===== src/rtl/ram_arb_pkg.sv =====
`default_nettype none
// ============================================================================
// Module   : ram_arb_pkg
// Purpose  : Shared types and constants for the RAM port arbiter.
//            - port_e : requester identity. It doubles as the bit index into
//                       the two-bit request/grant vectors.
//            - WORD_W : default RAM word width (NB_COL * COL_WIDTH).
//            - resp_t : one entry of the response stage {valid, port, err}.
// Revision : 1.0 - initial release
// ============================================================================
package ram_arb_pkg;

  typedef enum logic {
    PORT_INSTR = 1'b0,
    PORT_DATA  = 1'b1
  } port_e;

  localparam int unsigned COL_WIDTH_DEF = 8;
  localparam int unsigned NB_COL_DEF    = 4;
  localparam int unsigned WORD_W        = NB_COL_DEF * COL_WIDTH_DEF;

  typedef struct packed {
    logic  valid;
    port_e port;
    logic  err;
  } resp_t;

endpackage
`default_nettype wire


===== src/rtl/ram_port_arbiter_rr_arb2.sv =====
`default_nettype none
// ============================================================================
// Module   : rr_arb2
// Purpose  : Two-requester round-robin arbiter. The grant is combinational
//            from the requests and the last-granted port. On a conflict, the
//            port that was not granted last time wins.
// Ports    : clk       - clock, rising edge
//            rstn      - asynchronous active-low reset (last <= PORT_INSTR)
//            i_req[1:0]- requests, bit index = port_e
//            o_gnt[1:0]- one-hot grant, forced to 0 while in reset
// Revision : 1.0 - initial release
// ============================================================================
module rr_arb2
  import ram_arb_pkg::*;
(
  input  logic       clk,
  input  logic       rstn,
  input  logic [1:0] i_req,
  output logic [1:0] o_gnt
);

  port_e      r_last;
  logic [1:0] w_gnt;

  always_comb begin
    w_gnt = 2'b00;
    // Gating with rstn keeps every grant, and so every RAM write, off
    // while the block is held in reset.
    if (rstn) begin
      case (i_req)
        2'b01:   w_gnt = 2'b01;
        2'b10:   w_gnt = 2'b10;
        2'b11:   w_gnt = (r_last == PORT_INSTR) ? 2'b10 : 2'b01;
        default: w_gnt = 2'b00;
      endcase
    end
  end

  always_ff @(posedge clk or negedge rstn) begin
    if (!rstn) begin
      r_last <= PORT_INSTR;
    end else if (|w_gnt) begin
      r_last <= w_gnt[1] ? PORT_DATA : PORT_INSTR;
    end
  end

  assign o_gnt = w_gnt;

endmodule
`default_nettype wire


===== src/rtl/ram_port_arbiter.sv =====
`default_nettype none
// ============================================================================
// Module   : ram_port_arbiter
// Purpose  : Shares one single-port, byte-write, read-first BRAM between an
//            instruction-fetch port (read-only) and a data port (read/write).
//            It grants round-robin, checks address alignment and range, muxes
//            the RAM command, and returns a response one cycle after each
//            grant.
// Ports    : clk, rstn                         - clock / async active-low reset
//            i_req/i_addr -> i_gnt             - instruction request
//            i_rvalid/i_rdata/i_err            - instruction response
//            d_req/d_we/d_addr/d_wdata -> d_gnt- data request
//            d_rvalid/d_rdata/d_err            - data response
//            ram_we/ram_addr/ram_di, ram_dout  - RAM command / read data
// Revision : 1.0 - initial release
// ============================================================================
module ram_port_arbiter
  import ram_arb_pkg::*;
#(
  parameter int SIZE       = 1024,
  parameter int ADDR_WIDTH = 32,
  parameter int COL_WIDTH  = 8,
  parameter int NB_COL     = 4
) (
  input  logic                        clk,
  input  logic                        rstn,
  input  logic                        i_req,
  input  logic [ADDR_WIDTH-1:0]       i_addr,
  output logic                        i_gnt,
  output logic                        i_rvalid,
  output logic [NB_COL*COL_WIDTH-1:0] i_rdata,
  output logic                        i_err,
  input  logic                        d_req,
  input  logic [NB_COL-1:0]           d_we,
  input  logic [ADDR_WIDTH-1:0]       d_addr,
  input  logic [NB_COL*COL_WIDTH-1:0] d_wdata,
  output logic                        d_gnt,
  output logic                        d_rvalid,
  output logic [NB_COL*COL_WIDTH-1:0] d_rdata,
  output logic                        d_err,
  output logic [NB_COL-1:0]           ram_we,
  output logic [ADDR_WIDTH-1:0]       ram_addr,
  output logic [NB_COL*COL_WIDTH-1:0] ram_di,
  input  logic [NB_COL*COL_WIDTH-1:0] ram_dout
);

  localparam int c_WORD_W = NB_COL * COL_WIDTH;

  logic [1:0]            w_gnt;
  logic                  w_any_gnt;
  logic [ADDR_WIDTH-1:0] w_addr;
  logic                  w_aligned;
  logic                  w_in_range;
  logic                  w_legal;
  logic                  w_i_resp;
  logic                  w_d_resp;
  logic [c_WORD_W-1:0]   w_resp_data;

  resp_t                 r_resp;
  logic [ADDR_WIDTH-1:0] r_ram_addr;
  logic [c_WORD_W-1:0]   r_i_rdata;
  logic [c_WORD_W-1:0]   r_d_rdata;
  logic                  r_i_err;
  logic                  r_d_err;

  rr_arb2 u_arb (
    .clk   (clk),
    .rstn  (rstn),
    .i_req ({d_req, i_req}),
    .o_gnt (w_gnt)
  );

  assign i_gnt     = w_gnt[0];
  assign d_gnt     = w_gnt[1];
  assign w_any_gnt = |w_gnt;
  assign w_addr    = w_gnt[1] ? d_addr : i_addr;

  // The word index is zero-extended, so out-of-range addresses fault
  // instead of aliasing back onto the RAM.
  assign w_aligned  = (w_addr[1:0] == 2'b00);
  assign w_in_range = ({2'b00, w_addr[ADDR_WIDTH-1:2]} < ADDR_WIDTH'(SIZE));
  assign w_legal    = w_aligned && w_in_range;

  assign ram_we   = (w_gnt[1] && w_legal) ? d_we : '0;
  assign ram_di   = w_gnt[1] ? d_wdata : '0;
  assign ram_addr = w_any_gnt ? w_addr : r_ram_addr;

  always_ff @(posedge clk or negedge rstn) begin
    if (!rstn) begin
      r_resp     <= '0;
      r_ram_addr <= '0;
    end else begin
      r_resp.valid <= w_any_gnt;
      r_resp.port  <= w_gnt[1] ? PORT_DATA : PORT_INSTR;
      r_resp.err   <= !w_legal;
      if (w_any_gnt) begin
        r_ram_addr <= w_addr;
      end
    end
  end

  // ram_dout is valid in the response cycle, so the read data passes straight
  // through. The hold registers keep rdata/err stable between responses.
  assign w_i_resp    = r_resp.valid && (r_resp.port == PORT_INSTR);
  assign w_d_resp    = r_resp.valid && (r_resp.port == PORT_DATA);
  assign w_resp_data = r_resp.err ? '0 : ram_dout;

  always_ff @(posedge clk or negedge rstn) begin
    if (!rstn) begin
      r_i_rdata <= '0;
      r_i_err   <= 1'b0;
      r_d_rdata <= '0;
      r_d_err   <= 1'b0;
    end else begin
      if (w_i_resp) begin
        r_i_rdata <= w_resp_data;
        r_i_err   <= r_resp.err;
      end
      if (w_d_resp) begin
        r_d_rdata <= w_resp_data;
        r_d_err   <= r_resp.err;
      end
    end
  end

  assign i_rvalid = w_i_resp;
  assign i_rdata  = w_i_resp ? w_resp_data : r_i_rdata;
  assign i_err    = w_i_resp ? r_resp.err  : r_i_err;
  assign d_rvalid = w_d_resp;
  assign d_rdata  = w_d_resp ? w_resp_data : r_d_rdata;
  assign d_err    = w_d_resp ? r_resp.err  : r_d_err;

endmodule
`default_nettype wire


===== config.mk =====
export PLATFORM = asap7
export DESIGN_NAME = ram_port_arbiter
export DESIGN_NICKNAME = d
export VERILOG_FILES = /design/src/rtl/ram_arb_pkg.sv /design/src/rtl/ram_port_arbiter_rr_arb2.sv /design/src/rtl/ram_port_arbiter.sv
export SDC_FILE = /design/constraint.sdc
export NUM_CORES = 1
export LEC_CHECK = 0
export BUFFER_PORTS_ARGS = -buffer_cell BUFx2_ASAP7_75t_R
export CAP_MARGIN = 0
export CELL_PAD_IN_SITES_DETAIL_PLACEMENT = 1
export CELL_PAD_IN_SITES_GLOBAL_PLACEMENT = 2
export CORE_ASPECT_RATIO = 0.6
export CORE_MARGIN = 1
export CORE_UTILIZATION = 30
export CORNER = WC
export CTS_CLUSTER_DIAMETER = 8
export CTS_CLUSTER_SIZE = 8
export DETAILED_ROUTE_END_ITERATION = 8
export GPL_ROUTABILITY_DRIVEN = 0
export GPL_TIMING_DRIVEN = 0
export PLACE_DENSITY = 0.86
export SYNTH_ARGS = -nofsm -noshare
export SYNTH_HDL_FRONTEND = slang
export SYNTH_SLANG_ARGS = --single-unit

===== constraint.sdc =====
# times in ps, capacitances in fF
create_clock -name clk -period 530 [get_ports clk]
set_input_delay 106 -clock clk [delete_from_list [all_inputs] [get_ports clk]]
set_output_delay 106 -clock clk [all_outputs]
set_load 1 [all_outputs]

==> out/qor.txt, run 1 <==
outcome = complete, but fails checks
violated checks = setup timing
PwrDens = 2780 mW/mm^2
Simple-Gate Fraction of Synth Area = 22.5%
Critical Path RT = 424 ps
vias in the first global route = 6,328
final worst slack = -59.3 ps
GRT Util Overall = 9.20%
R2R cell count = 8
# diodes = 0
count of pins over their slew limit = 0
Fin Setup TNS = -2776 ps
Hold Violations, Final = 0
commonest non-fill, non-tap cell in the layout = BUFx2
WP data arrival = 483 ps
CP endpoint kind = primary output
Setup Viol. Count Final = 108
Max Cap Viol = 0
cell total after placement = 962
clock transition at the registers of the reported paths = 45 ps
Worst R2R End = r_ram_addr[27]
# H-tree levels = 3
Overflow after GRT = 0
crit path launch = u_arb.r_last
leak pwr = 1750 nW
layout cell share with drive strength beyond 1 = 56.3%
area share of the largest cell type after synthesis = 52.6%
Initial Utilization = 30.7%
DRT antenna net count = 0
core area = 239 um^2
commonest non-fill, non-tap cells in the layout = BUFx2, DFFASRHQNx1, TIEHIx1
register area share after synthesis = 52.6%
post-detail-place hpwl = 1920 um
WL final = 2560 um
Tmin final = 589 ps
WL M3 = 1090 um
pre-CTS WS = -130 ps
Inserted Clock Buffers = 9
RSZ-0062 raised after global routing = true
Largest stage delay, worst path = 93 ps
1st-pass router iterations = 4
Setup Skew = 6.73 ps
fin crit share = 111%
Hold WC Path Type = primary input to asynchronous set/reset pin
largest area contributor in the netlist = DFFASRHQNx1
worst skew pair latency = 98 ps
drt first-iter violations = 94
reg-to-reg critical path startpoint = u_arb.r_last
R2R setup slack = 129 ps
crit path to = ram_we[0]
Synth Warn # = 1
synthesized netlist cell count = 498
DR WL/cell = 2.37 um
DRC = 0
TritonCTS clock tree = done
vias per inst = 6.40
Worst Max-Slew Pin Slew = 206 ps
FMAX = 1.70 GHz
VDD IR max = 1.40 mV
synthesis-to-finish area growth = 62.5%
first-pass GRT wire length = 3530 um
Compound-Gate Fraction of Synth Area = 19.0%
Max Root-Sink Buffers = 2
via count = 6,923
critical path's slowest cell = DFFASRHQNx1
Cell Rows = 44
Syn Area/Cell = 0.148 um^2
boundary pin count = 274
Die ar. = 314 um^2
final net count = 1,125
Die H = 14.1 um
DR WL M4 = 368 um
main combinational cell family by area after synthesis = simple AND/OR/NAND/NOR gates
post-route insts no fill = 1,082
distinct cell type count after synthesis = 18
XOR/XNOR share of the synthesized area = 0%
M2 Wirelength = 961 um
Seq cells post-synth = 102
largest cells by area after synthesis = DFFASRHQNx1, AND2x2, AO21x1, NOR2x1, AOI21x1
largest net degree at the start of global routing = 43
die width = 22.2 um
CTS root buf = BUFx4
Max-slew headroom = 35.6%
Crit Path Max Fanout = 6
area share of fa/ha/maj cells after synthesis = 0%
port bufs = 273
Setup Crit Path Kind = register to primary output
Startpoint Class = register
Clock Sinks = 102
Synth Cell Area = 73.5 um^2
Critical Path, Cell by Cell = INVx1 > AO21x2 > INVx3 > OR4x1 > NAND2x2 > AND4x2 > BUFx6f
[area by class of cell]
type,count,area [um^2]
Fill cell,1678,120
Sequential cell,102,38.7
Timing Repair Buffer,384,33.5
Multi-Input combinational cell,322,31.9
Buffer,30,4.84
Tie cell,102,4.46
Tap cell,88,2.57
Inverter,38,1.71
Clock buffer,12,1.40
Clock inverter,4,0.335
[critical path, delay by kind of cell (launching register included)]
kind / cells / cell delay, ps
AOI/OAI and AO/OA: 1 / 54
buffers and inverters: 3 / 74
DFF: 1 / 93
and+or+nand+nor: 3 / 161
[worst min path at each step]
| stage | from | endpoint | slack [ps] | cells after the start |
|---|---|---|---|---|
| 4_1_cts | rstn | u_arb.r_last | 25 | 2 |
| 3_5_place_dp | r_ram_addr[12] | r_ram_addr[12] | 80 | 1 |
| 5_1_grt | rstn | r_d_rdata[3] | 21 | 2 |
| 2_1_floorplan | rstn | r_d_err | 78 | 0 |
| 6_report | rstn | r_d_rdata[4] | 31 | 2 |
| 3_3_place_gp | r_ram_addr[12] | r_ram_addr[12] | 79 | 1 |
[Yosys cell counts, drive strengths merged]
cell / instances
AO21: 66
DFFASRHQN: 102
OAI21: 1
AOI22: 1
OA21: 2
OR4: 12
INV: 38
NOR2: 65
BUF: 35
TIEHI: 1
OA211: 33
AOI21: 33
AND2: 65
NAND2: 36
OR3: 4
AND4: 4
[state kept, by name, indices dropped and copies added, names as in the netlist]
name / cells
r_d_err: 1
r_d_rdata: 32
r_i_err: 1
r_i_rdata: 32
r_ram_addr: 32
r_resp: 3
u_arb.r_last: 1
[stage by stage]
step           hold slack [ps]  instance area (um^2)  util [%]  power, W
2_1_floorplan             77.8                  77.9         -  0.000174
3_3_place_gp              79.1                   100      42.0  0.000211
3_5_place_dp              79.9                   101      42.2  0.000213
4_1_cts                   24.6                   107      44.8  0.000320
5_1_grt                   21.1                   119      49.9  0.000346
6_report                  30.6                   119      49.9  0.000333
[cell families after synthesis]
group	count (synthesis)
simple gates	186
other cells	1
buf+inv	73
flops	102
compound gates	136
[metal layers]
layer	track usage (%)	part of all wire (%)
M2	20.5	37
M5	3.28	5.6
M7	0	0
M4	6.19	14
M6	0	0
M3	15.7	42
[timing repair]
item | 4_1_cts | 5_1_grt
setup buffers | 21 | 74
pin swaps | 7 | 45
hold buffers | 1 | 0
hold endpoints to repair | 29 | 0
resized for setup | 87 | 172
cloned | 2 | 12
endpoints found under the setup margin | 134 | 134
[where the power goes]
group	total [W]	internal, W	switching, W
Combinational	0.0000995	0.0000513	0.0000467
Sequential	0.000132	0.000127	0.00000421
Clock	0.000101	0.0000409	0.0000605
(Power assumes the default switching activity.)
==> inputs of run 2 (changes only) <==
--- a/config.mk
+++ b/config.mk
@@ -10,7 +10,7 @@
 export CELL_PAD_IN_SITES_DETAIL_PLACEMENT = 1
 export CELL_PAD_IN_SITES_GLOBAL_PLACEMENT = 2
 export CORE_ASPECT_RATIO = 0.6
-export CORE_MARGIN = 1
+export CORE_MARGIN = 1.2
 export CORE_UTILIZATION = 30
 export CORNER = WC
 export CTS_CLUSTER_DIAMETER = 8
==> run 2 against run 1 <==
The run still ends with setup timing unresolved. Core utilization up 2.6 points. Worst setup slack better by 1.5 ps. Global-route usage grew 0.46 points. First-iteration DRC count increased by 15%. Routed wire length up 7.8%. Largest cell class is now non-clock buffers. Sequential power about the same. Combinational power up 9%. Largest power group unchanged.
==> out/qor.txt, run 2 (synthesis results as in run 1) <==
via count = 7,044
port bufs = 273
CP endpoint kind = primary output
worst skew pair latency = 99 ps
Startpoint Class = register
post-route insts no fill = 1,102
boundary pin count = 274
DR WL/cell = 2.51 um
Hold Violations, Final = 0
DR WL M4 = 412 um
Hold WC Path Type = primary input to asynchronous set/reset pin
violated checks = setup timing
vias per inst = 6.39
commonest non-fill, non-tap cells in the layout = BUFx2, DFFASRHQNx1, TIEHIx1
DRT antenna net count = 0
WP data arrival = 482 ps
Fin Setup TNS = -2938 ps
Max Cap Viol = 0
final net count = 1,146
Psw = 0.000112 W
WL M3 = 1190 um
# diodes = 0
leak pwr = 1980 nW
Clock power frac = 28.2%
Die ar. = 328 um^2
GRT Util Overall = 9.66%
Max-slew headroom = 36.5%
biggest registers after layout = r_d_rdata (32), r_i_rdata (32), r_ram_addr (32)
Tmin final = 588 ps
Max Root-Sink Buffers = 2
post-detail-place hpwl = 1950 um
drt first-iter violations = 108
cell total after placement = 962
# H-tree levels = 3
core area = 239 um^2
Logic pwr share = 32.3%
Crit Path Max Fanout = 6
crit path launch = u_arb.r_last
clock transition at the registers of the reported paths = 45 ps
Setup Skew = 8.22 ps
Worst Max-Slew Pin Slew = 203 ps
M2 Wirelength = 1010 um
1st-pass router iterations = 3
largest net degree at the start of global routing = 41
DRC = 0
first-pass GRT wire length = 3850 um
Setup Viol. Count Final = 115
final worst slack = -57.8 ps
FMAX = 1.70 GHz
Setup Crit Path Kind = register to primary output
Overflow after GRT = 0
reg-to-reg critical path startpoint = r_resp[2]
internal power = 0.000219 W
Inserted Clock Buffers = 9
CTS root buf = BUFx4
switch share = 33.7%
Die H = 14.5 um
register share of total power = 39.5%
VDD IR max = 1.35 mV
Cell Rows = 44
Critical Path RT = 424 ps
Fin Hold WS = 25.0 ps
commonest non-fill, non-tap cell in the layout = BUFx2
layout cell share with drive strength beyond 1 = 59.0%
WL final = 2760 um
vias in the first global route = 6,627
die width = 22.6 um
outcome = complete, but fails checks
RSZ-0062 raised after global routing = true
Clock Sinks = 102
fin crit share = 111%
PwrDens = 2650 mW/mm^2
Initial Utilization = 30.7%
pre-CTS WS = -130 ps
synthesis-to-finish area growth = 70.8%
TritonCTS clock tree = done
count of pins over their slew limit = 0
## run 2: cell types whose count changed in the layout (fill, tap and decap cells not counted), sizes merged
cell / before / now
BUF: 426 / 447
INV: 42 / 41
## run 2: power by group through the flow
stage / sequential, W / combinational, W / clock (W)
2_1_floorplan: 0.000135 / 0.0000386 / 0
3_3_place_gp: 0.000136 / 0.0000758 / 0
3_5_place_dp: 0.000136 / 0.0000774 / 0
4_1_cts: 0.000132 / 0.000103 / 0.0000958
5_1_grt: 0.000132 / 0.000113 / 0.000101
6_report: 0.000132 / 0.000108 / 0.0000937
## run 2: per-layer routing
metal  GRT usage, %  vias to the layer above
M1                -                     2550
M2             20.7                     3761
M3             17.0                      552
M4             6.77                      177
M5             3.35                        4
M6                0                        0
M7                0                        -
## run 2: what timing repair did
action | 4_1_cts | 5_1_grt
hold endpoints to repair | 29 | 0
pin swaps | 32 | 17
setup buffers | 72 | 46
hold buffers | 1 | 0
setup endpoints to repair | 137 | 135
cloned | 13 | 3
gates resized for setup | 266 | 69
## run 2: metrics by stage
step | cell area [um^2] | power, W | util (%)
after floorplan | 77.9 | 0.000174 | -
after global placement | 100 | 0.000212 | 42.0
after detailed placement | 101 | 0.000213 | 42.2
after CTS | 120 | 0.000330 | 50.0
after global routing | 126 | 0.000346 | 52.5
final | 126 | 0.000333 | 52.5
## run 2: final timing paths
check,slack [ps],end,cells past startpoint
max reg2reg,145,r_i_rdata[24],8
min reg2reg,79,r_ram_addr[10],1
max,-58,ram_we[2],7
max in group asynchronous,376,r_d_rdata[30],4
min,25,r_d_rdata[3],2
min in group clk,59,r_ram_addr[2],4
## run 2: layout make-up
class	count	area [um^2]
tie cells	102	4.46
multi-input cells	322	34.2
inverters	38	1.74
flip-flops and latches	102	38.7
plain buffers	29	4.45
fillers	1697	114
repair buffers	406	38.0
clock buffers	12	1.27
well taps	88	2.57
clock inverters	3	0.233
## run 2: critical path, stage by stage, from the launching register on
cell,delay [ps]
DFFASRHQNx1,94
INVx2,16
AO21x2,53
BUFx6f,38
OR4x1,61
NAND2x2,34
AND4x2,57
BUFx6f,27
==> inputs of run 3 (changes only) <==
--- a/config.mk
+++ b/config.mk
@@ -19,6 +19,9 @@
 export GPL_ROUTABILITY_DRIVEN = 0
 export GPL_TIMING_DRIVEN = 0
 export PLACE_DENSITY = 0.86
+export RECOVER_POWER = 25
+export REMOVE_ABC_BUFFERS = 1
+export SKIP_LAST_GASP = 1
 export SYNTH_ARGS = -nofsm -noshare
 export SYNTH_HDL_FRONTEND = slang
 export SYNTH_SLANG_ARGS = --single-unit
==> run 3 against run 2 <==
The run ends with hold timing, setup timing unresolved. Routed wire length decreased by 7.7%. Worst setup slack got worse by 35 ps. First-iteration DRC count increased by 54%. Sequential share of layout area decreased by 0.45 points. Final cell count increased by 1.7%. Core utilization increased by 0.78 points. Register-to-register slack got worse by 76 ps. Sequential power about the same. Critical path depth increased by 3. Clock power increased by 2%. Count of clock-buffer cells in the layout decreased by 1.
==> out/qor.txt, run 3 (synthesis results as in run 1) <==
die width = 22.6 um
DRT antenna net count = 0
CP endpoint kind = primary output
pre-CTS WS = -255 ps
fin crit share = 117%
GRT Util Overall = 8.69%
synthesis-to-finish area growth = 73.4%
M3 Track Usage GR = 15.1%
Worst Max-Slew Pin Slew = 83.7 ps
final net count = 1,165
commonest non-fill, non-tap cells in the layout = BUFx2, DFFASRHQNx1, TIEHIx1
clock transition at the registers of the reported paths = 43 ps
reg-to-reg critical path startpoint = u_arb.r_last
via count = 6,965
final worst slack = -92.7 ps
commonest non-fill, non-tap cell in the layout = BUFx2
vias per inst = 6.21
# H-tree levels = 3
Initial Utilization = 30.7%
Cell Rows = 44
Hold Violations, Final = 19
DRC = 0
cell total after placement = 951
TritonCTS clock tree = done
Hold WC Path Type = primary input to asynchronous set/reset pin
port bufs = 273
Setup Viol. Count Final = 112
R2R cell count = 10
violated checks = hold timing, setup timing
PwrDens = 2670 mW/mm^2
M4 GRT Util = 6.92%
Tmin final = 623 ps
Crit Path Max Fanout = 37
count of pins over their slew limit = 0
post-route insts no fill = 1,121
WL final = 2550 um
Setup Crit Path Kind = primary input to primary output
Startpoint Class = primary input
GR peak layer = M2
1st-pass router iterations = 4
FMAX = 1.61 GHz
Die H = 14.5 um
outcome = complete, but fails checks
Setup Skew = 6.79 ps
Fin Hold WS = -9.64 ps
Worst R2R End = r_ram_addr[3]
DR WL/cell = 2.28 um
WP data arrival = 517 ps
# diodes = 0
largest net degree at the start of global routing = 38
Inserted Clock Buffers = 9
layout cell share with drive strength beyond 1 = 62.5%
Max Root-Sink Buffers = 2
Clock Sinks = 102
drt first-iter violations = 166
leak pwr = 1930 nW
first-pass GRT wire length = 3580 um
Overflow after GRT = 0
CTS root buf = BUFx4
vias in the first global route = 6,578
Filler Cell Count = 1,689
R2R setup slack = 69 ps
RSZ-0062 raised after global routing = true
Die ar. = 328 um^2
Max-slew headroom = 73.9%
VDD IR max = 1.14 mV
worst skew pair latency = 98 ps
Max Cap Viol = 0
Critical Path RT = 424 ps
boundary pin count = 274
biggest registers after layout = r_d_rdata (32), r_i_rdata (32), r_ram_addr (32)
M2 usage = 18.0%
core area = 239 um^2
post-detail-place hpwl = 1770 um
[run 3: cell types whose count changed in the layout (fill, tap and decap cells not counted), moves of 2 or more]
cell,before,now
BUFx16f,2,6
INVx4,1,3
AND2x4,22,0
NOR2x1,27,9
NOR2x2,38,56
NAND2x1,35,23
BUFx6f,41,17
NAND2x2,1,13
INVx3,3,1
BUFx4f,2,4
BUFx3,80,99
AND2x2,42,64
BUFx2,278,294
[run 3: timing repair]
action / 4_1_cts / 5_1_grt
pin swaps: 14 / 31
gates resized for setup: 124 / 150
cloned: 9 / 10
setup endpoints to repair: 131 / 112
setup buffers: 74 / 67
endpoints found under the hold margin: 34 / 34
[run 3: final cells by class]
cell class	instances	area, um^2	area share (%)
repair buffers	452	43.4	34.1
flip-flops and latches	102	38.7	30.3
multi-input cells	322	34.6	27.2
tie cells	102	4.46	3.50
well taps	88	2.57	2.01
inverters	38	1.81	1.42
clock buffers	11	1.20	0.938
clock inverters	4	0.569	0.446
repair inverters	2	0.146	0.114
[run 3: power breakdown]
part	switching, W	internal, W
clock	0.0000605	0.0000350
sequential	0.00000407	0.000127
combinational	0.0000508	0.0000609
[run 3: metrics by stage]
stage	setup TNS (ps)	area (um^2)	total power, W	utilization, %
4_1_cts	-3983	116	0.000327	48.6
2_1_floorplan	-25916	75.3	0.000171	-
5_1_grt	-6703	127	0.000355	53.3
3_3_place_gp	-101330	97.8	0.000208	40.9
3_5_place_dp	-13721	103	0.000215	43.0
6_report	-4094	127	0.000341	53.3
[run 3: per-layer routing]
| metal | vias to the layer above | wire, um |
|---|---|---|
| M7 | - | 0 |
| M6 | 0 | 0 |
| M5 | 2 | 138 |
| M4 | 165 | 389 |
| M3 | 465 | 1080 |
| M2 | 3745 | 941 |
| M1 | 2588 | - |
[run 3: worst max-delay path by stage]
stage,startpoint,end,slack [ps],cells after the start
2_1_floorplan,d_req,ram_we[0],-288,6
3_3_place_gp,rstn,ram_addr[21],-937,6
3_5_place_dp,rstn,ram_we[0],-255,10
4_1_cts,u_arb.r_last,ram_we[0],-98,8
5_1_grt,u_arb.r_last,ram_we[1],-112,8
6_report,rstn,ram_we[1],-93,10
[run 3: critical path: stages]
cell,delay [ps]
BUFx16f,30
BUFx24,46
NAND2x1,14
AO21x2,59
BUFx16f,43
BUFx12f,27
OR3x1,48
AOI22x1,41
AND4x2,60
BUFx3,27
